The PDK used here is IHP SG13G2 with a modified .lib file: the timing, capacitance and power values were changed, while the .lef, .gds and wire RC files are unchanged. All results below are for the modified .lib, and differ from what the original PDK gives.

### config.mk
export PLATFORM = ihp-sg13g2
export DESIGN_NAME = universal_barrel_shifter
export DESIGN_NICKNAME = d
export VERILOG_FILES = /design/src/rtl/ubs_pkg.sv /design/src/rtl/ubs_stage.sv /design/src/rtl/universal_barrel_shifter.sv
export SDC_FILE = /design/constraint.sdc
export NUM_CORES = 1
export LEC_CHECK = 0
export ABC_CLOCK_PERIOD_IN_PS = 7000
export CORE_ASPECT_RATIO = 1.2
export CORE_UTILIZATION = 45
export CTS_CLUSTER_DIAMETER = 200
export DETAILED_ROUTE_END_ITERATION = 8
export DONT_BUFFER_PORTS = 1
export GPL_TIMING_DRIVEN = 0
export LIB_FILES = /design/modified/sg13g2_stdcell_typ_1p20V_25C.lib
export MAX_ROUTING_LAYER = Metal4
export PLACE_DENSITY = 0.64
export SLEW_MARGIN = 20
export SYNTH_ARGS = -nofsm -noshare
export SYNTH_HDL_FRONTEND = slang
export SYNTH_HIERARCHICAL = 1
export SYNTH_SLANG_ARGS = --single-unit
### constraint.sdc
create_clock -name clk -period 7 [get_ports clk]
set_input_delay 0.7 -clock clk [delete_from_list [all_inputs] [get_ports clk]]
set_output_delay 0.7 -clock clk [all_outputs]
set_load 0.01 [all_outputs]
### src/rtl/ubs_pkg.sv
// Shared constants for the universal barrel shifter: direction encoding and
// default geometry.
package ubs_pkg;

  localparam int UBS_WIDTH   = 16;
  localparam int UBS_SHIFT_W = $clog2(UBS_WIDTH);

  localparam logic SHIFT_RIGHT = 1'b0;
  localparam logic SHIFT_LEFT  = 1'b1;

endpackage

### src/rtl/ubs_stage.sv
// One mux stage of the barrel shifter: shifts by a fixed DIST in the chosen
// direction with zero fill when enabled, otherwise passes data through.
module ubs_stage
  import ubs_pkg::*;
#(
  parameter int WIDTH = UBS_WIDTH,
  parameter int DIST  = 1
) (
  input  logic [WIDTH-1:0] data_i,
  input  logic             en_i,
  input  logic             dir_i,
  output logic [WIDTH-1:0] data_o
);

  // Fixed-distance shift select; logical shifts give the zero fill.
  always_comb begin
    data_o = data_i;
    if (en_i) begin
      if (dir_i == SHIFT_LEFT) data_o = data_i << DIST;
      else                     data_o = data_i >> DIST;
    end
  end

endmodule

### src/rtl/universal_barrel_shifter.sv
// Registered universal barrel shifter: logical left/right shift by 0..WIDTH-1
// through a log2 cascade of ubs_stage muxes, result and valid registered.
// Optional input register stage: UNIVERSAL_BARREL_SHIFTER_INREG_EN
// (latency 2 when defined, 1 otherwise; results identical).
module universal_barrel_shifter
  import ubs_pkg::*;
#(
  parameter int WIDTH   = UBS_WIDTH,
  parameter int SHIFT_W = $clog2(WIDTH)
) (
  input  logic               clk,
  input  logic               rst_n,
  input  logic [WIDTH-1:0]   A,
  input  logic [SHIFT_W-1:0] Shift,
  input  logic               ShiftChoice,
  input  logic               in_valid,
  output logic [WIDTH-1:0]   out,
  output logic               out_valid
);

  logic [WIDTH-1:0]   a_s;
  logic [SHIFT_W-1:0] sh_s;
  logic               dir_s;
  logic               vld_s;

`ifdef UNIVERSAL_BARREL_SHIFTER_INREG_EN
  logic [WIDTH-1:0]   a_q;
  logic [SHIFT_W-1:0] sh_q;
  logic               dir_q;
  logic               vld_q;

  // Input capture stage; cleared by reset so nothing in flight survives it.
  always_ff @(posedge clk or negedge rst_n) begin
    if (!rst_n) begin
      a_q   <= '0;
      sh_q  <= '0;
      dir_q <= 1'b0;
      vld_q <= 1'b0;
    end else begin
      a_q   <= A;
      sh_q  <= Shift;
      dir_q <= ShiftChoice;
      vld_q <= in_valid;
    end
  end

  assign a_s   = a_q;
  assign sh_s  = sh_q;
  assign dir_s = dir_q;
  assign vld_s = vld_q;
`else
  assign a_s   = A;
  assign sh_s  = Shift;
  assign dir_s = ShiftChoice;
  assign vld_s = in_valid;
`endif

  // Stage k shifts by 2^k when Shift[k] is set; direction is shared.
  logic [SHIFT_W:0][WIDTH-1:0] stg;
  assign stg[0] = a_s;

  for (genvar k = 0; k < SHIFT_W; k++) begin : g_stage
    ubs_stage #(.WIDTH(WIDTH), .DIST(1 << k)) u_stage (
      .data_i (stg[k]),
      .en_i   (sh_s[k]),
      .dir_i  (dir_s),
      .data_o (stg[k+1])
    );
  end

  logic [WIDTH-1:0] out_q, out_d;
  logic             vld_out_q;

  // Result holds its value across idle cycles; only valid ops update it.
  always_comb begin
    out_d = out_q;
    if (vld_s) out_d = stg[SHIFT_W];
  end

  // Output and valid registers.
  always_ff @(posedge clk or negedge rst_n) begin
    if (!rst_n) begin
      out_q     <= '0;
      vld_out_q <= 1'b0;
    end else begin
      out_q     <= out_d;
      vld_out_q <= vld_s;
    end
  end

  assign out       = out_q;
  assign out_valid = vld_out_q;

endmodule

### ihp-sg13g2_excerpts/config.mk
# Excerpt of ihp-sg13g2/config.mk
# The design's config.mk overrides what is set with ?=.
export DONT_USE_CELLS += \
sg13g2_lgcp_1 \
sg13g2_sighold \
sg13g2_slgcp_1 \
sg13g2_dfrbp_2
export IO_PLACER_V ?= Metal2
export IO_PLACER_H ?= Metal3
export CORE_MARGIN ?= 17.5
export PLACE_DENSITY ?= 0.65
export MIN_ROUTING_LAYER    ?= Metal2
export MAX_ROUTING_LAYER    ?= Metal5
### ihp-sg13g2_excerpts/tech.lef
# Excerpt of ihp-sg13g2/lef/sg13g2_tech.lef
LAYER Metal2
  TYPE ROUTING ;
  DIRECTION VERTICAL ;
  PITCH 0.48 ;
  WIDTH 0.20 ;
END Metal2
LAYER Metal3
  TYPE ROUTING ;
  DIRECTION HORIZONTAL ;
  PITCH 0.42 ;
  WIDTH 0.20 ;
END Metal3
LAYER Metal4
  TYPE ROUTING ;
  DIRECTION VERTICAL ;
  PITCH 0.48 ;
  WIDTH 0.20 ;
END Metal4
LAYER Metal5
  TYPE ROUTING ;
  DIRECTION HORIZONTAL ;
  PITCH 0.42 ;
  WIDTH 0.20 ;
END Metal5
# Excerpt of ihp-sg13g2/lef/sg13g2_stdcell.lef
SITE CoreSite
  CLASS CORE ;
  SIZE 0.48 BY 3.78 ;
END CoreSite
### ihp-sg13g2_excerpts/setRC.tcl
# Excerpt of ihp-sg13g2/setRC.tcl
# kohm/um and pF/um, for estimates until the routed wires are extracted.
set_layer_rc -layer Metal2 -resistance 2.53519E-03 -capacitance 1.69121E-04
set_layer_rc -layer Metal3 -resistance 1.54329E-03 -capacitance 1.82832E-04
set_layer_rc -layer Metal4 -resistance 6.31424E-04 -capacitance 1.66454E-04
set_layer_rc -layer Metal5 -resistance 6.84051E-04 -capacitance 8.57431E-05
set_wire_rc -signal -resistance 2.07259E-03 -capacitance 1.73072E-04
set_wire_rc -clock -resistance 2.48603E-03 -capacitance 1.44812E-04
### ihp-sg13g2_excerpts/modified/cells.lib
/* modified .lib (not the original values) */
/* Excerpt of the modified library that the flow read. Cells: for some kinds of gate, the type with
   the most instances after synthesis of the first run. Some cells of the worst setup path after
   layout of the first run are included. Some of that path's arcs have their delay table, with only
   the index points near the path's slews and loads. Of an arc's conditions, only those that set its
   delay on the path are kept. The other tables are samples, cut to their first index points.
   Everything else is left out. */
/* /design/modified/sg13g2_stdcell_typ_1p20V_25C.lib (modified) */
library (sg13g2_stdcell_typ_1p20V_25C) {
  delay_model : table_lookup;
  capacitive_load_unit (1,pf);
  leakage_power_unit : "1pW";
  time_unit : "1ns";
  voltage_unit : "1V";
  nom_voltage : 1.2;
  power_lut_template (POWER_7x7ds1) {
    variable_1 : input_transition_time;
    variable_2 : total_output_net_capacitance;
  }
  lu_table_template (TIMING_DELAY_7x7ds1) {
    variable_1 : input_net_transition;
    variable_2 : total_output_net_capacitance;
  }
  power_lut_template (passive_POWER_7x1ds1) {
    variable_1 : input_transition_time;
  }
  cell (sg13g2_a21o_1) {
    area : 12.7008;
    cell_leakage_power : 166.211;
    pin (X) {
      direction : "output";
      function : "((A1*A2)+B1)";
      timing () {
        related_pin : "A1";
        timing_sense : positive_unate;
        timing_type : combinational;
        cell_rise (TIMING_DELAY_7x7ds1) {
          index_1 ("0.0186, 0.0966, 0.174");
          index_2 ("0.001, 0.0234, 0.039");
          values ( \
            "0.154268, 0.289289, 0.373353", \
            "0.222788, 0.358047, 0.442071", \
            "0.271348, 0.408751, 0.492841" \
          );
        }
      }
    }
    pin (A1) {
      direction : "input";
      capacitance : 0.00239147;
    }
    pin (A2) {
      direction : "input";
      capacitance : 0.00247046;
    }
    pin (B1) {
      direction : "input";
      capacitance : 0.00231583;
    }
  }
  cell (sg13g2_buf_16) {
    area : 45.36;
    cell_leakage_power : 1731.74;
    pin (X) {
      direction : "output";
      function : "A";
      timing () {
        related_pin : "A";
        timing_sense : positive_unate;
        timing_type : combinational;
        cell_rise (TIMING_DELAY_7x7ds1) {
          index_1 ("0.0186, 0.0966, 0.174");
          index_2 ("0.001, 0.3744, 0.624");
          values ( \
            "0.088432, 0.205308, 0.274925", \
            "0.147904, 0.266666, 0.336136", \
            "0.186481, 0.308429, 0.37759" \
          );
        }
      }
      internal_power () {
        related_pin : "A";
        rise_power (POWER_7x7ds1) {
          index_1 ("0.0186, 0.0966, 0.174");
          index_2 ("0.001, 0.3744");
          values ( \
            "0.109139, 0.121453", \
            "0.107423, 0.11597", \
            "0.109171, 0.114097" \
          );
        }
      }
    }
    pin (A) {
      direction : "input";
      capacitance : 0.0189254;
    }
  }
  cell (sg13g2_dfrbpq_1) {
    area : 48.9888;
    cell_leakage_power : 403.308;
    pin (Q) {
      direction : "output";
      function : "IQ";
      timing () {
        related_pin : "CLK";
        timing_sense : non_unate;
        timing_type : rising_edge;
        cell_rise (TIMING_DELAY_7x7ds1) {
          index_1 ("0.0186, 0.0966");
          index_2 ("0.001, 0.0234");
          values ( \
            "0.309498, 0.438681", \
            "0.383888, 0.51421" \
          );
        }
      }
    }
    pin (CLK) {
      direction : "input";
      capacitance : 0.00224344;
      internal_power () {
        rise_power (passive_POWER_7x1ds1) {
          index_1 ("0.0186, 0.0966, 0.174");
          values ( \
            "0.0109363, 0.0105539, 0.01058" \
          );
        }
      }
    }
    pin (D) {
      direction : "input";
      capacitance : 0.00114989;
    }
    pin (RESET_B) {
      direction : "input";
      capacitance : 0.00412019;
    }
    ff (IQ,IQN) {
      clear : "RESET_B'";
      clocked_on : "CLK";
      next_state : "D";
    }
  }
  cell (sg13g2_inv_1) {
    area : 5.4432;
    cell_leakage_power : 47.8824;
    pin (Y) {
      direction : "output";
      function : "!(A)";
      timing () {
        related_pin : "A";
        timing_sense : negative_unate;
        timing_type : combinational;
        cell_rise (TIMING_DELAY_7x7ds1) {
          index_1 ("0.0186, 0.0966");
          index_2 ("0.001, 0.0234, 0.039");
          values ( \
            "0.0271454, 0.112064, 0.169141", \
            "0.0525801, 0.16814, 0.227491" \
          );
        }
      }
    }
    pin (A) {
      direction : "input";
      capacitance : 0.00263805;
    }
  }
  cell (sg13g2_mux2_1) {
    area : 18.144;
    cell_leakage_power : 145.34;
    pin (X) {
      direction : "output";
      function : "(!S*A0)+(S*A1)";
      timing () {
        related_pin : "A1";
        timing_sense : positive_unate;
        timing_type : combinational;
        cell_fall (TIMING_DELAY_7x7ds1) {
          index_1 ("0.0186, 0.0966, 0.174, 0.3294");
          index_2 ("0.001, 0.0234, 0.039");
          values ( \
            "0.185258, 0.328077, 0.399734", \
            "0.245769, 0.390475, 0.462505", \
            "0.291655, 0.440419, 0.512974", \
            "0.360121, 0.519127, 0.592747" \
          );
        }
      }
      timing () {
        related_pin : "S";
        timing_sense : negative_unate;
        timing_type : combinational;
        when : "(A0 * !A1)";
        cell_fall (TIMING_DELAY_7x7ds1) {
          index_1 ("0.3294, 0.6408");
          index_2 ("0.001, 0.0234, 0.039");
          values ( \
            "0.427424, 0.553447, 0.622777", \
            "0.512676, 0.638746, 0.708257" \
          );
        }
      }
      internal_power () {
        related_pin : "S";
        rise_power (POWER_7x7ds1) {
          index_1 ("0.0186, 0.0966");
          index_2 ("0.001, 0.0234");
          values ( \
            "0.0114367, 0.0119163", \
            "0.0113216, 0.0117769" \
          );
        }
      }
    }
    pin (A0) {
      direction : "input";
      capacitance : 0.00286397;
    }
    pin (A1) {
      direction : "input";
      capacitance : 0.00297115;
    }
    pin (S) {
      direction : "input";
      capacitance : 0.00520182;
    }
  }
  cell (sg13g2_mux2_2) {
    area : 19.9584;
    pin (X) {
      direction : "output";
      function : "(!S*A0)+(S*A1)";
      timing () {
        related_pin : "A0";
        timing_sense : positive_unate;
        timing_type : combinational;
        cell_fall (TIMING_DELAY_7x7ds1) {
          index_1 ("0.0186, 0.0966, 0.174, 0.3294");
          index_2 ("0.001, 0.0468");
          values ( \
            "0.224127, 0.392728", \
            "0.287633, 0.456671", \
            "0.340421, 0.513488", \
            "0.422662, 0.604756" \
          );
        }
      }
    }
    pin (A0) {
      direction : "input";
      capacitance : 0.00285524;
    }
    pin (A1) {
      direction : "input";
      capacitance : 0.00296153;
    }
    pin (S) {
      direction : "input";
      capacitance : 0.00519345;
    }
  }
  cell (sg13g2_nand3_1) {
    area : 9.072;
    cell_leakage_power : 75.8508;
    pin (Y) {
      direction : "output";
      function : "!(A*B*C)";
      timing () {
        related_pin : "B";
        timing_sense : negative_unate;
        timing_type : combinational;
        cell_rise (TIMING_DELAY_7x7ds1) {
          index_1 ("0.0966, 0.174");
          index_2 ("0.001, 0.0234, 0.039");
          values ( \
            "0.0713088, 0.170529, 0.22615", \
            "0.0901629, 0.214256, 0.275706" \
          );
        }
      }
    }
    pin (A) {
      direction : "input";
      capacitance : 0.00279338;
    }
    pin (B) {
      direction : "input";
      capacitance : 0.00291921;
    }
    pin (C) {
      direction : "input";
      capacitance : 0.00288979;
    }
  }
  cell (sg13g2_nor2b_1) {
    area : 9.072;
    cell_leakage_power : 101.601;
    pin (Y) {
      direction : "output";
      function : "!(A+!B_N)";
      timing () {
        related_pin : "A";
        timing_sense : negative_unate;
        timing_type : combinational;
        cell_rise (TIMING_DELAY_7x7ds1) {
          index_1 ("0.0186, 0.0966");
          index_2 ("0.001, 0.0234");
          values ( \
            "0.04168, 0.198344", \
            "0.0687398, 0.239965" \
          );
        }
      }
    }
    pin (A) {
      direction : "input";
      capacitance : 0.00254343;
    }
    pin (B_N) {
      direction : "input";
      capacitance : 0.00197136;
    }
  }
  cell (sg13g2_o21ai_1) {
    area : 9.072;
    cell_leakage_power : 122.841;
    pin (Y) {
      direction : "output";
      function : "!((A1+A2)*B1)";
      timing () {
        related_pin : "B1";
        timing_sense : negative_unate;
        timing_type : combinational;
        when : "(!A1 * A2)";
        cell_fall (TIMING_DELAY_7x7ds1) {
          index_1 ("0.0186, 0.0966");
          index_2 ("0.001, 0.0234, 0.039");
          values ( \
            "0.048852, 0.200674, 0.303496", \
            "0.0821099, 0.263848, 0.368218" \
          );
        }
      }
    }
    pin (A1) {
      direction : "input";
      capacitance : 0.00360756;
    }
    pin (A2) {
      direction : "input";
      capacitance : 0.00357444;
    }
    pin (B1) {
      direction : "input";
      capacitance : 0.0034343;
    }
  }
}
(results with the modified .lib)
## The excerpt's cells in the synthesized netlist of the first run

Instances and area:

| library cell | number | area (um^2) |
|---|---|---|
| mux2_1 | 65 | 1,179.4 |
| o21ai_1 | 22 | 199.6 |
| mux2_2 | 21 | 419.1 |
| dfrbpq_1 | 17 | 832.8 |
| nand3_1 | 15 | 136.1 |
| inv_1 | 15 | 81.6 |
| nor2b_1 | 10 | 90.7 |
| buf_16 | 8 | 362.9 |
| a21o_1 | 6 | 76.2 |
| other types (6) | 23 | 284.9 |
| total | 202 | 3,663.3 |

## Cell delays on the worst setup path of the routed design of the first run

Loads are pin plus wire capacitance. Wire resistance can move a delay away from a plain table lookup.

| launch | value |
|---|---|
| path kind | input -> register |
| input arrival | 0.7000 ns |

Arcs:

| library cell | pins | transitions | input wire delay (ns) | input transition (ns) | output load (pF) | arc delay (ns) |
|---|---|---|---|---|---|---|
| buf_16 | A->X | rise->rise | 0.0015 | 0.0031 | 0.0590 | 0.0945 |
| buf_16 | A->X | rise->rise | 0.0002 | 0.0427 | 0.0194 | 0.1126 |
| buf_1 | A->X | rise->rise | 0.0001 | 0.0315 | 0.0512 | 0.3129 |
| mux2_1 | S->X | rise->fall | 0.0015 | 0.3368 | 0.0038 | 0.4453 |
| mux2_1 | A1->X | fall->fall | 0.0000 | 0.0702 | 0.0161 | 0.3221 |
| mux2_1 | A0->X | fall->fall | 0.0002 | 0.1406 | 0.0071 | 0.3120 |
| mux2_1 | A1->X | fall->fall | 0.0001 | 0.0922 | 0.0152 | 0.3336 |
| mux2_2 | A0->X | fall->fall | 0.0003 | 0.1379 | 0.0038 | 0.3262 |
| mux2_1 | A1->X | fall->fall | 0.0000 | 0.0774 | 0.0148 | 0.3198 |
| nand3_1 | B->Y | fall->rise | 0.0003 | 0.1347 | 0.0044 | 0.0976 |
| o21ai_1 | B1->Y | rise->fall | 0.0000 | 0.0890 | 0.0056 | 0.1154 |
| mux2_1 | A1->X | fall->fall | 0.0001 | 0.1315 | 0.0015 | 0.2699 |

| at the end point | value |
|---|---|
| arrival time | 3.7664 ns |
| required time | 7.0642 ns |
| slack | 3.2977 ns |

(results with the modified .lib)
==> qor.yml, run 1 <==
place:
  hpwlAfterDp_mm: 5.547
  dp_slack_ns: 2.948
  place.gp.congestion: 0.6514
  io_buffers: 0
setup_path:
  ff2ff_setup_slack_ns: 6.01
  r2r_start: "out[3]$_DFFE_PN0P_"
  crit_path_end_kind: "flop"
  crit_path_start_kind: "input port"
  worstSetupPathType: "in -> reg"
  worstPathMaxFanout: 13
  cp.required_ns: 7.06
  cp.arrival_ns: 3.77
  r2r_cells: 1
  worst_r2r_endpoint: "out[3]$_DFFE_PN0P_"
global_routing:
  grt_use_total: 0.07872
  grt_max_degree: 18
  grt_pass1_vias: 1556
  grt_pass1_wl_mm: 10.06
  antenna_found_initial: 0
  grt_overflow: 0
drt:
  wirelength_mm: 6.323
  antenna_left: 0
  drt-pass1-iter-count: 4
  via_count: 1455
  drtIter0Drc: 75
  wl_per_cell_um: 28.35
  post_drt_via_cell_ratio: 6.525
  drcViolationCount: 0
timing:
  finClkSkew_ns: 0
  timing.final.crit_period_ns: 3.702
  slew_headroom: 0.8604
  finalHoldViolCount: 0
  tns_ns: 0
  period_share: 0.5289
  setup-violations-final: 0
  maxSlewViolCount: 0
  rsz0062_at_grt: "no"
  fin_ws_ns: 3.298
  fmax_mhz: 270.1
  tightestPinTransition_ns: 0.3500
  drv_fanout: 0
cts:
  cts.sinks: 17
  htree_num_levels: 2
  cts_buffers: 5
  root_buffer: "buf_4"
  cts_tree: "done"
  clockBufferDepth: 2
  cts_hold_buf: 0
  clk_latency_ns: 0.30
  clkTransAtPathRegs_ns: 0.05
  cts_resized: 0
  post-cts-setup-buffers: 0
yosys:
  ys_top_cells_by_count: "mux2_1 (65), o21ai_1 (22), mux2_2 (21)"
  yosysWarnings: 7
  ys_seq_elements: 17
  yosysTopAreaCellShare: 0.3219
  syn_area_um2: 3663
  synth_top_flop_cell: "dfrbpq_1"
  synthCells: 202
  synth_top_area_cell: "mux2_1"
  synth.most_common_cell: "mux2_1"
  ys_types: 15
  synth_top_cells_by_area: "mux2_1 (32%), dfrbpq_1 (23%), mux2_2 (11%), buf_16 (9.9%), o21ai_1 (5.4%)"
  ys_seq_area_frac: 0.2273
  synth_nets: 226
  syn_avg_cell_area_um2: 18.14
power_and_ir_drop:
  peakVddDrop_uv: 504.4
  power.density_nw_per_um2: 85.61
  p_leak_nw: 227.3
finish:
  area_delta_synth_final_pct: 5.151
  final_nets: 246
  antenna_cells: 0
  drive_above_1_share: 0.2197
  final_util: 0.4966
floorplanning:
  core_um2: 7757
  initial_core_util: 0.4723
  dieHeight_um: 133.8
  rows: 25
  die_area_um2: 15710
  taps: 0
  fp.dieW_um: 117.4
  ios: 41
job:
  cap_viol_max_count: 0
min_path:
  hold_end: "out_valid$_DFF_PN0_"
  whs_path_depth: 0
  hold_path_startpoint: "in_valid"
  hold_class: "in -> reg"
status:
  run_status: "completed"
[placed cells by master, fill, tap and decap left out]
| cell | netlist | final |
|---|---|---|
| mux2_2 | 21 | 21 |
| nand3_1 | 15 | 15 |
| o21ai_1 | 22 | 22 |
| dfrbpq_1 | 17 | 17 |
| buf_4 | 4 | 9 |
| buf_2 | 1 | 1 |
| nor2b_1 | 10 | 10 |
| mux2_1 | 65 | 65 |
| buf_16 | 8 | 8 |
| a21o_1 | 6 | 6 |
| buf_8 | 3 | 3 |
| buf_1 | 1 | 17 |
| nand2_2 | 7 | 7 |
| nand2b_1 | 7 | 7 |
| inv_1 | 15 | 15 |
[per-stage QoR]
step | cells | hold WS [ns] | total power (W) | cell area [um^2]
finish | 223 | 0.4419 | 0.0003298 | 3852
CTS | 223 | 0.4358 | 0.0003315 | 3852
floorplan | 202 | 0.6843 | 0.0002507 | 3663
detailed placement | 215 | 0.7331 | 0.0002677 | 3758
global placement | 202 | 0.7317 | 0.0002619 | 3663
global route | 223 | 0.4176 | 0.0003452 | 3852
[cells by family after synthesis]
group | count (synthesis) | share of synthesized area
muxes | 86 | 0.4364
and+or+nand+nor | 39 | 0.1000
buffers and inverters | 32 | 0.1610
AOI/OAI and AO/OA | 28 | 0.07528
DFF | 17 | 0.2273
[state kept, by name, indices dropped and copies added, names as in the netlist]
register	cells
out	16
out_valid	1
[worst max-delay path by stage]
stage | depth (start not counted) | slack, ns | endpoint | start
after floorplan | 10 | 3.70 | out[7]$_DFFE_PN0P_ | ShiftChoice
after global routing | 12 | 3.12 | out[2]$_DFFE_PN0P_ | ShiftChoice
after detailed placement | 12 | 2.95 | out[12]$_DFFE_PN0P_ | ShiftChoice
final | 12 | 3.30 | out[12]$_DFFE_PN0P_ | ShiftChoice
after CTS | 12 | 3.29 | out[12]$_DFFE_PN0P_ | ShiftChoice
after global placement | 10 | 3.54 | out[7]$_DFFE_PN0P_ | ShiftChoice
[per-layer routing]
| layer | wire [um] | track usage |
|---|---|---|
| Metal2 | 3671 | 0.1590 |
| Metal3 | 2611 | 0.07760 |
| Metal4 | 40 | 0 |
| Metal5 | 0 | - |
[layout make-up]
class / count / area (um^2)
fill: 453 / 3905
multi-input combinational: 153 / 2241
sequential: 17 / 832.8
buffer: 17 / 508.0
clock buffer: 8 / 94.35
timing repair buffer: 13 / 94.35
inverter: 15 / 81.65
[where the power goes]
part	switching [W]	internal, W
logic	0.0000346	0.0000728
clock network	0.0000187	0.0000458
registers	0.00000955	0.000148
[critical path, stage by stage]
cell	delay, ns
buf_16	0.09
buf_16	0.11
buf_1	0.31
mux2_1	0.45
mux2_1	0.32
mux2_1	0.31
mux2_1	0.33
mux2_2	0.33
mux2_1	0.32
nand3_1	0.10
o21ai_1	0.12
mux2_1	0.27
(Power assumes the default switching activity.)
==> inputs of run 2 (changes only) <==
--- a/config.mk
+++ b/config.mk
@@ -5,7 +5,7 @@
 export SDC_FILE = /design/constraint.sdc
 export NUM_CORES = 1
 export LEC_CHECK = 0
-export ABC_CLOCK_PERIOD_IN_PS = 7000
+export ABC_CLOCK_PERIOD_IN_PS = 3000
 export CORE_ASPECT_RATIO = 1.2
 export CORE_UTILIZATION = 45
 export CTS_CLUSTER_DIAMETER = 200
@@ -14,7 +14,7 @@
 export GPL_TIMING_DRIVEN = 0
 export LIB_FILES = /design/modified/sg13g2_stdcell_typ_1p20V_25C.lib
 export MAX_ROUTING_LAYER = Metal4
-export PLACE_DENSITY = 0.64
+export PLACE_DENSITY = 0.66
 export SLEW_MARGIN = 20
 export SYNTH_ARGS = -nofsm -noshare
 export SYNTH_HDL_FRONTEND = slang
==> constraint.sdc (replaced) <==
create_clock -name clk -period 3 [get_ports clk]
set_input_delay 0.3 -clock clk [delete_from_list [all_inputs] [get_ports clk]]
set_output_delay 0.3 -clock clk [all_outputs]
set_load 0.01 [all_outputs]
(results with the modified .lib)
==> run 2 against run 1 <==
  * Via count shrank 1.2%
  * Clock-buffer cell count unchanged
  * Largest cell class unchanged
  * Combinational power is 150% higher
  * Final cell count up 5.8%
  * Register-to-register slack lost 4.0 ns
  * Setup slack got worse by 3.2 ns
  * Critical endpoint is now out[13]$_DFFE_PN0P_
==> qor.yml, run 2 (synthesis results as in run 1) <==
setup_path:
  max_stage_delay_ns: 0.32  # was 0.45 ns
  worst_r2r_endpoint: "out[3]$_DFFE_PN0P_"  # unchanged
  r2r_cells: 1  # unchanged
  cp.arrival_ns: 2.94  # was 3.77 ns
  cpMaxStageDelayCell: "mux2_1"  # unchanged
  crit_top_cell: "mux2_1"  # unchanged
  r2r_start: "out[3]$_DFFE_PN0P_"  # unchanged
  crit_path_start_kind: "input port"  # unchanged
  ff2ff_setup_slack_ns: 2.02  # was 6.01 ns
  cp.required_ns: 3.07  # was 7.06 ns
  crit_chain: "buf_16 -> buf_16 -> buf_16 -> mux2_1 -> mux2_1 -> mux2_1 -> mux2_1 -> mux2_2 -> mux2_1 -> nand3_1 -> o21ai_1 -> mux2_2"  # was buf_16 -> buf_16 -> buf_1 -> mux2_1 -> mux2_1 -> mux2_1 -> mux2_1 -> mux2_2 -> mux2_1 -> nand3_1 -> o21ai_1 -> mux2_1
  worstSetupPathType: "in -> reg"  # unchanged
  worstPathMaxFanout: 13  # unchanged
  crit_path_end_kind: "flop"  # unchanged
place:
  io_buffers: 0  # unchanged
  place.gp.congestion: 0.6600  # was 0.6514
  dp_slack_ns: -0.5857  # was 2.948 ns
  hpwlAfterDp_mm: 5.047  # was 5.547 mm
cts:
  cts_buffers: 5  # unchanged
  clockBufferDepth: 2  # unchanged
  root_buffer: "buf_4"  # unchanged
  cts_hold_buf: 0  # unchanged
  cts_tree: "done"  # unchanged
  clkTransAtPathRegs_ns: 0.06  # was 0.05 ns
  cts.sinks: 17  # unchanged
  htree_num_levels: 2  # unchanged
  clk_latency_ns: 0.31  # was 0.30 ns
floorplanning:
  rows: 25  # unchanged
  fp.dieW_um: 117.4  # unchanged
  die_area_um2: 15710  # unchanged
  initial_core_util: 0.4723  # unchanged
  dieHeight_um: 133.8  # unchanged
  core_um2: 7757  # unchanged
  taps: 0  # unchanged
  ios: 41  # unchanged
timing:
  drv_fanout: 0  # unchanged
  fmax_mhz: 347.5
  rsz0062_at_grt: "yes"  # was no
  setup-violations-final: 0  # unchanged
  timing.final.crit_period_ns: 2.877
  fin_ws_ns: 0.1226  # was 3.298 ns
  finalHoldViolCount: 0  # unchanged
  period_share: 0.9591
  maxSlewViolCount: 0  # unchanged
  tightestPinTransition_ns: 0.3629  # was 0.3500 ns
  hold_slack_ns: 0.03507  # was 0.4419 ns
  tns_ns: 0  # unchanged
  slew_headroom: 0.8553  # was 0.8604
  finClkSkew_ns: 0  # unchanged
drt:
  route.metal4.wl_um: 52  # was 40 um
  post_drt_via_cell_ratio: 6.089  # was 6.525
  antenna_left: 0  # unchanged
  wl_per_cell_um: 25.70  # was 28.35 um
  drt-pass1-iter-count: 4  # unchanged
  via_count: 1437  # was 1455
  drtIter0Drc: 55  # was 75
  metal3_length_mm: 2.506  # was 2.611 mm
  wirelength_mm: 6.065  # was 6.323 mm
  drcViolationCount: 0  # unchanged
  wl_metal2_mm: 3.506  # was 3.671 mm
finish:
  area_delta_synth_final_pct: 9.312  # was 5.151%
  final_cell_mix: "mux2_1 (63), buf_1 (28), mux2_2 (23), o21ai_1 (22), dfrbpq_1 (17)"  # was mux2_1 (65), o21ai_1 (22), mux2_2 (21), buf_1 (17), dfrbpq_1 (17)
  final_nets: 259  # was 246
  antenna_cells: 0  # unchanged
  drive_above_1_share: 0.2246  # was 0.2197
  largest_reg_flops: 16  # unchanged
  final_common_cell: "mux2_1"  # unchanged
job:
  cap_viol_max_count: 0  # unchanged
status:
  run_status: "completed"  # unchanged
min_path:
  hold_class: "in -> reg"  # unchanged
  hold_end: "out_valid$_DFF_PN0_"  # unchanged
  hold_path_startpoint: "in_valid"  # unchanged
  whs_path_depth: 0  # unchanged
power_and_ir_drop:
  p_leak_nw: 222.1  # was 227.3 nW
  peakVddDrop_uv: 1184  # was 504.4 uV
  total_power_w: 0.0007846  # was 0.0003298 W
  power.density_nw_per_um2: 195.9  # was 85.61 nW/um^2
global_routing:
  grt_pass1_vias: 1591  # was 1556
  grt_overflow: 0  # unchanged
  grt_pass1_wl_mm: 9.741  # was 10.06 mm
  grt_use_total: 0.07562  # was 0.07872
  antenna_found_initial: 0  # unchanged
  grt_max_degree: 18  # unchanged
## run 2: cell types whose count changed in the layout (fill, tap and decap cells not counted)
| cell | delta |
|---|---|
| mux2_2 | +2 |
| buf_8 | +1 |
| buf_16 | +1 |
| buf_1 | +11 |
| mux2_1 | -2 |
## run 2: through the flow
step	cells	instance area, um^2	utilization
5_1_grt	236	4004	0.5163
4_1_cts	227	3890	0.5015
3_5_place_dp	215	3758	0.4844
3_3_place_gp	202	3663	0.4723
2_1_floorplan	202	3663	-
6_report	236	4004	0.5163
## run 2: how the worst max path moves through the flow
stage          depth (start not counted)   startpoint                  end  slack (ns)
2_1_floorplan                         10  ShiftChoice   out[7]$_DFFE_PN0P_        0.10
3_3_place_gp                          10  ShiftChoice   out[7]$_DFFE_PN0P_        -0.1
3_5_place_dp                          12  ShiftChoice   out[3]$_DFFE_PN0P_       -0.59
4_1_cts                               11  ShiftChoice   out[7]$_DFFE_PN0P_       0.009
5_1_grt                               12  ShiftChoice  out[13]$_DFFE_PN0P_       -0.04
6_report                              12  ShiftChoice  out[13]$_DFFE_PN0P_        0.12
## run 2: where the power goes
part | switching (W) | internal [W]
Sequential | 0.0000215 | 0.000345
Combinational | 0.0000805 | 0.000182
Clock | 0.0000477 | 0.000107
## run 2: repair_timing
item                                    CTS  global route
gates cloned                              0             0
endpoints found under the setup margin   16            16
gates resized for setup                   3             6
setup buffers                             4             9
## run 2: cell type report
type | count | area, um^2
Multi-Input combinational cell | 153 | 2244
Inverter | 15 | 81.65
Buffer | 17 | 508.0
Fill cell | 449 | 3752
Sequential cell | 17 | 832.8
Clock buffer | 8 | 94.35
Timing Repair Buffer | 26 | 243.1
## run 2: critical path, delay by kind of cell
| family | cells | cell delay [ns] |
|---|---|---|
| AOI/OAI and AO/OA | 1 | 0.11 |
| buffers and inverters | 3 | 0.32 |
| and+or+nand+nor | 1 | 0.08 |
| muxes | 7 | 2.13 |
## run 2: routing by layer
metal   GRT usage  up-vias  share of wire
Metal1          -      793              -
Metal5          -        -              0
Metal2     0.1476      628           0.58
Metal3    0.07828       16           0.41
Metal4          0        0         0.0086
==> inputs of run 3 (changes only) <==
--- a/config.mk
+++ b/config.mk
@@ -5,6 +5,7 @@
 export SDC_FILE = /design/constraint.sdc
 export NUM_CORES = 1
 export LEC_CHECK = 0
+export ABC_AREA = 1
 export ABC_CLOCK_PERIOD_IN_PS = 3000
 export CORE_ASPECT_RATIO = 1.2
 export CORE_UTILIZATION = 45
(results with the modified .lib)
==> run 3 against run 2 <==
  * Non-clock buffer count shrank 15
  * Die area grew 6.2%
  * Clock power is essentially flat
  * Final area grew 4.5%
  * Critical endpoint is now out[3]$_DFFE_PN0P_
  * Largest power group unchanged
==> qor.yml, run 3 <==
power_and_ir_drop:
  p_leak_nw: 232.6  # was 222.1 nW
  peakVddDrop_uv: 1719  # was 1184 uV
  power.density_nw_per_um2: 165.6  # was 195.9 nW/um^2
  power.net_switching_w: 0.0001546  # was 0.0001497 W
  comb_power_share: 0.282  # was 0.335
  p_clk_frac: 0.220  # was 0.197
  p_seq_frac: 0.498  # was 0.468
  swShare: 0.2231  # was 0.1908
  p_int_w: 0.0005382  # was 0.0006347 W
floorplanning:
  ios: 41  # unchanged
  initial_core_util: 0.4741  # was 0.4723
  core_um2: 8397  # was 7757 um^2
  rows: 26  # was 25
  taps: 0  # unchanged
  dieHeight_um: 138.0  # was 133.8 um
  fp.dieW_um: 120.9  # was 117.4 um
  die_area_um2: 16680  # was 15710 um^2
finish:
  antenna_cells: 0  # unchanged
  area_delta_synth_final_pct: 5.105  # was 9.312%
  final_cell_mix: "nand2_1 (114), nor2_1 (72), nor2_2 (30), inv_1 (26), nor2b_1 (24)"  # was mux2_1 (63), buf_1 (28), mux2_2 (23), o21ai_1 (22), dfrbpq_1 (17)
  final_nets: 414  # was 259
  largest_reg_flops: 16  # unchanged
  final_area_um2: 4184  # was 4004 um^2
  drive_above_1_share: 0.1995  # was 0.2246
  final_common_cell: "nand2_1"  # was mux2_1
setup_path:
  cpMaxStageDelayCell: "buf_1"  # was mux2_1
  worstPathMaxFanout: 8  # was 13
  cp_num_buf_inv: 5  # was 3
  cp.arrival_ns: 2.01  # was 2.94 ns
  crit_path_start_kind: "input port"  # unchanged
  crit_top_cell: "nand2_1"  # was mux2_1
  cp.required_ns: 3.08  # was 3.07 ns
  worstSetupPathType: "in -> reg"  # unchanged
  max_stage_delay_ns: 0.26  # was 0.32 ns
  crit_chain: "inv_4 -> buf_4 -> buf_1 -> nand2_1 -> nand2_1 -> inv_1 -> nor2b_2 -> nor3_2 -> inv_1 -> nor2b_1 -> nor3_1 -> nand3_1 -> nand2_1 -> nor2_1 -> nor2_1"  # was buf_16 -> buf_16 -> buf_16 -> mux2_1 -> mux2_1 -> mux2_1 -> mux2_1 -> mux2_2 -> mux2_1 -> nand3_1 -> o21ai_1 -> mux2_2
  crit_path_end_kind: "flop"  # unchanged
  critPathTopFamily: "simple AND/OR/NAND/NOR gates"  # was multiplexers
drt:
  wirelength_mm: 7.676  # was 6.065 mm
  post_drt_via_cell_ratio: 5.407  # was 6.089
  antenna_left: 0  # unchanged
  via_count: 2114  # was 1437
  wl_per_cell_um: 19.63  # was 25.70 um
  drt-pass1-iter-count: 6  # was 4
  drtIter0Drc: 133  # was 55
  drcViolationCount: 0  # unchanged
yosys:
  ys_types: 19  # was 15
  synth_top_cells_by_area: "dfrbpq_1 (21%), nand2_1 (21%), nor2_1 (13%), nor2_2 (8.2%), buf_8 (5.9%)"  # was mux2_1 (32%), dfrbpq_1 (23%), mux2_2 (11%), buf_16 (9.9%), o21ai_1 (5.4%)
  synth_top_area_cell: "dfrbpq_1"  # was mux2_1
  syn_avg_cell_area_um2: 10.82  # was 18.14 um^2
  synthCells: 368  # was 202
  yosysTopAreaCellShare: 0.2092  # was 0.3219
  ys_seq_elements: 17  # unchanged
  syn_area_um2: 3981  # was 3663 um^2
  synth_nets: 392  # was 226
  ys_top_cells_by_count: "nand2_1 (114), nor2_1 (72), nor2_2 (30)"  # was mux2_1 (65), o21ai_1 (22), mux2_2 (21)
  yosysWarnings: 7  # unchanged
  synth_top_flop_cell: "dfrbpq_1"  # unchanged
  synth.most_common_cell: "nand2_1"  # was mux2_1
  ys_seq_area_frac: 0.2092  # was 0.2273
timing:
  slew_headroom: 0.8572  # was 0.8553
  timing.final.crit_period_ns: 1.930  # was 2.877 ns
  rsz0062_at_grt: "no"  # was yes
  finClkSkew_ns: 0  # unchanged
  fmax_mhz: 518.2  # was 347.5 MHz
  setup-violations-final: 0  # unchanged
  finalHoldViolCount: 0  # unchanged
  tns_ns: 0  # unchanged
  maxSlewViolCount: 0  # unchanged
  drv_fanout: 0  # unchanged
  tightestPinTransition_ns: 0.3581  # was 0.3629 ns
  period_share: 0.6433  # was 0.9591
place:
  hpwlAfterDp_mm: 6.691  # was 5.047 mm
  place.gp.congestion: 0.6024  # was 0.6600
  placed_cell_area_um2: 4090  # was 3758 um^2
  io_buffers: 0  # unchanged
cts:
  cts_buffers: 5  # unchanged
  clk_latency_ns: 0.30  # was 0.31 ns
  clkTransAtPathRegs_ns: 0.06  # about the same
  htree_num_levels: 2  # unchanged
  cts_tree: "done"  # unchanged
  cts_resized: 0  # was 3
  post-cts-setup-buffers: 0  # was 4
  clockBufferDepth: 2  # unchanged
  cts.sinks: 17  # unchanged
  root_buffer: "buf_4"  # unchanged
  cts_hold_buf: 0  # unchanged
global_routing:
  antenna_found_initial: 0  # unchanged
  grt_max_degree: 18  # unchanged
  grt_use_total: 0.08953  # was 0.07562
  grt_overflow: 0  # unchanged
  grt_pass1_wl_mm: 12.72  # was 9.741 mm
  grt_pass1_vias: 2027  # was 1591
job:
  cap_viol_max_count: 0  # unchanged
status:
  run_status: "completed"  # unchanged
min_path:
  hold_class: "in -> reg"  # unchanged
run 3: cell count changes in the layout (fill, tap and decap cells not counted), moves of 11 or more:
cell,before,now
nor2_2,0,30
inv_1,15,26
nand2_1,0,114
nor2b_1,10,24
mux2_2,23,0
mux2_1,63,0
nor2_1,0,72
o21ai_1,22,0
run 3: area by class of cell:
class,instances,area (um^2)
plain buffers,13,310.3
clock buffers,8,94.35
fillers,555,4213
inverters,32,225.0
multi-input cells,306,2613
flip-flops and latches,17,832.8
repair buffers,15,108.9
run 3: path summary, 6_finish.rpt:
kind | from | cells after the start | endpoint | slack (ns)
setup reg to reg | out[14]$_DFFE_PN0P_ | 2 | out[14]$_DFFE_PN0P_ | 2.18
max in group asynchronous | rst_n | 0 | out[7]$_DFFE_PN0P_ | 2.78
hold reg to reg | out[2]$_DFFE_PN0P_ | 2 | out[2]$_DFFE_PN0P_ | 0.60
hold / removal | in_valid | 0 | out_valid$_DFF_PN0_ | 0.04
min in group asynchronous | rst_n | 0 | out[14]$_DFFE_PN0P_ | 0.18
setup / recovery | Shift[0] | 15 | out[3]$_DFFE_PN0P_ | 1.07
run 3: kinds of logic (layout without fill, tap and decap cells):
family        after synthesis  count (layout)  synth area share
flops                      17              17            0.2092
simple gates              306             306            0.6563
buf+inv                    45              68            0.1345
run 3: power by group through the flow:
stage / logic, W / registers, W / clock network (W)
floorplan: 0.000161 / 0.000346 / 0
global placement: 0.000186 / 0.000350 / 0
detailed placement: 0.000196 / 0.000351 / 0
CTS: 0.000197 / 0.000347 / 0.000157
global route: 0.000220 / 0.000348 / 0.000164
finish: 0.000196 / 0.000345 / 0.000153
run 3: through the flow:
step	util	setup WS (ns)	hold slack, ns	instances	total power [W]
final	0.4983	1.070	0.03997	391	0.0006930
after global routing	0.4983	0.7999	0.01541	391	0.0007321
after global placement	0.4741	1.059	0.3709	368	0.0005365
after CTS	0.4983	1.068	0.03327	391	0.0007002
after detailed placement	0.4870	0.7301	0.3716	383	0.0005474
after floorplan	-	1.307	0.3638	368	0.0005066
run 3: metal layers:
metal   vias up  track usage  wire length [um]
Metal5        -            -                 0
Metal4        0            0               454
Metal3       70      0.08342              2929
Metal2      877       0.1866              4292
Metal1     1167            -                 -
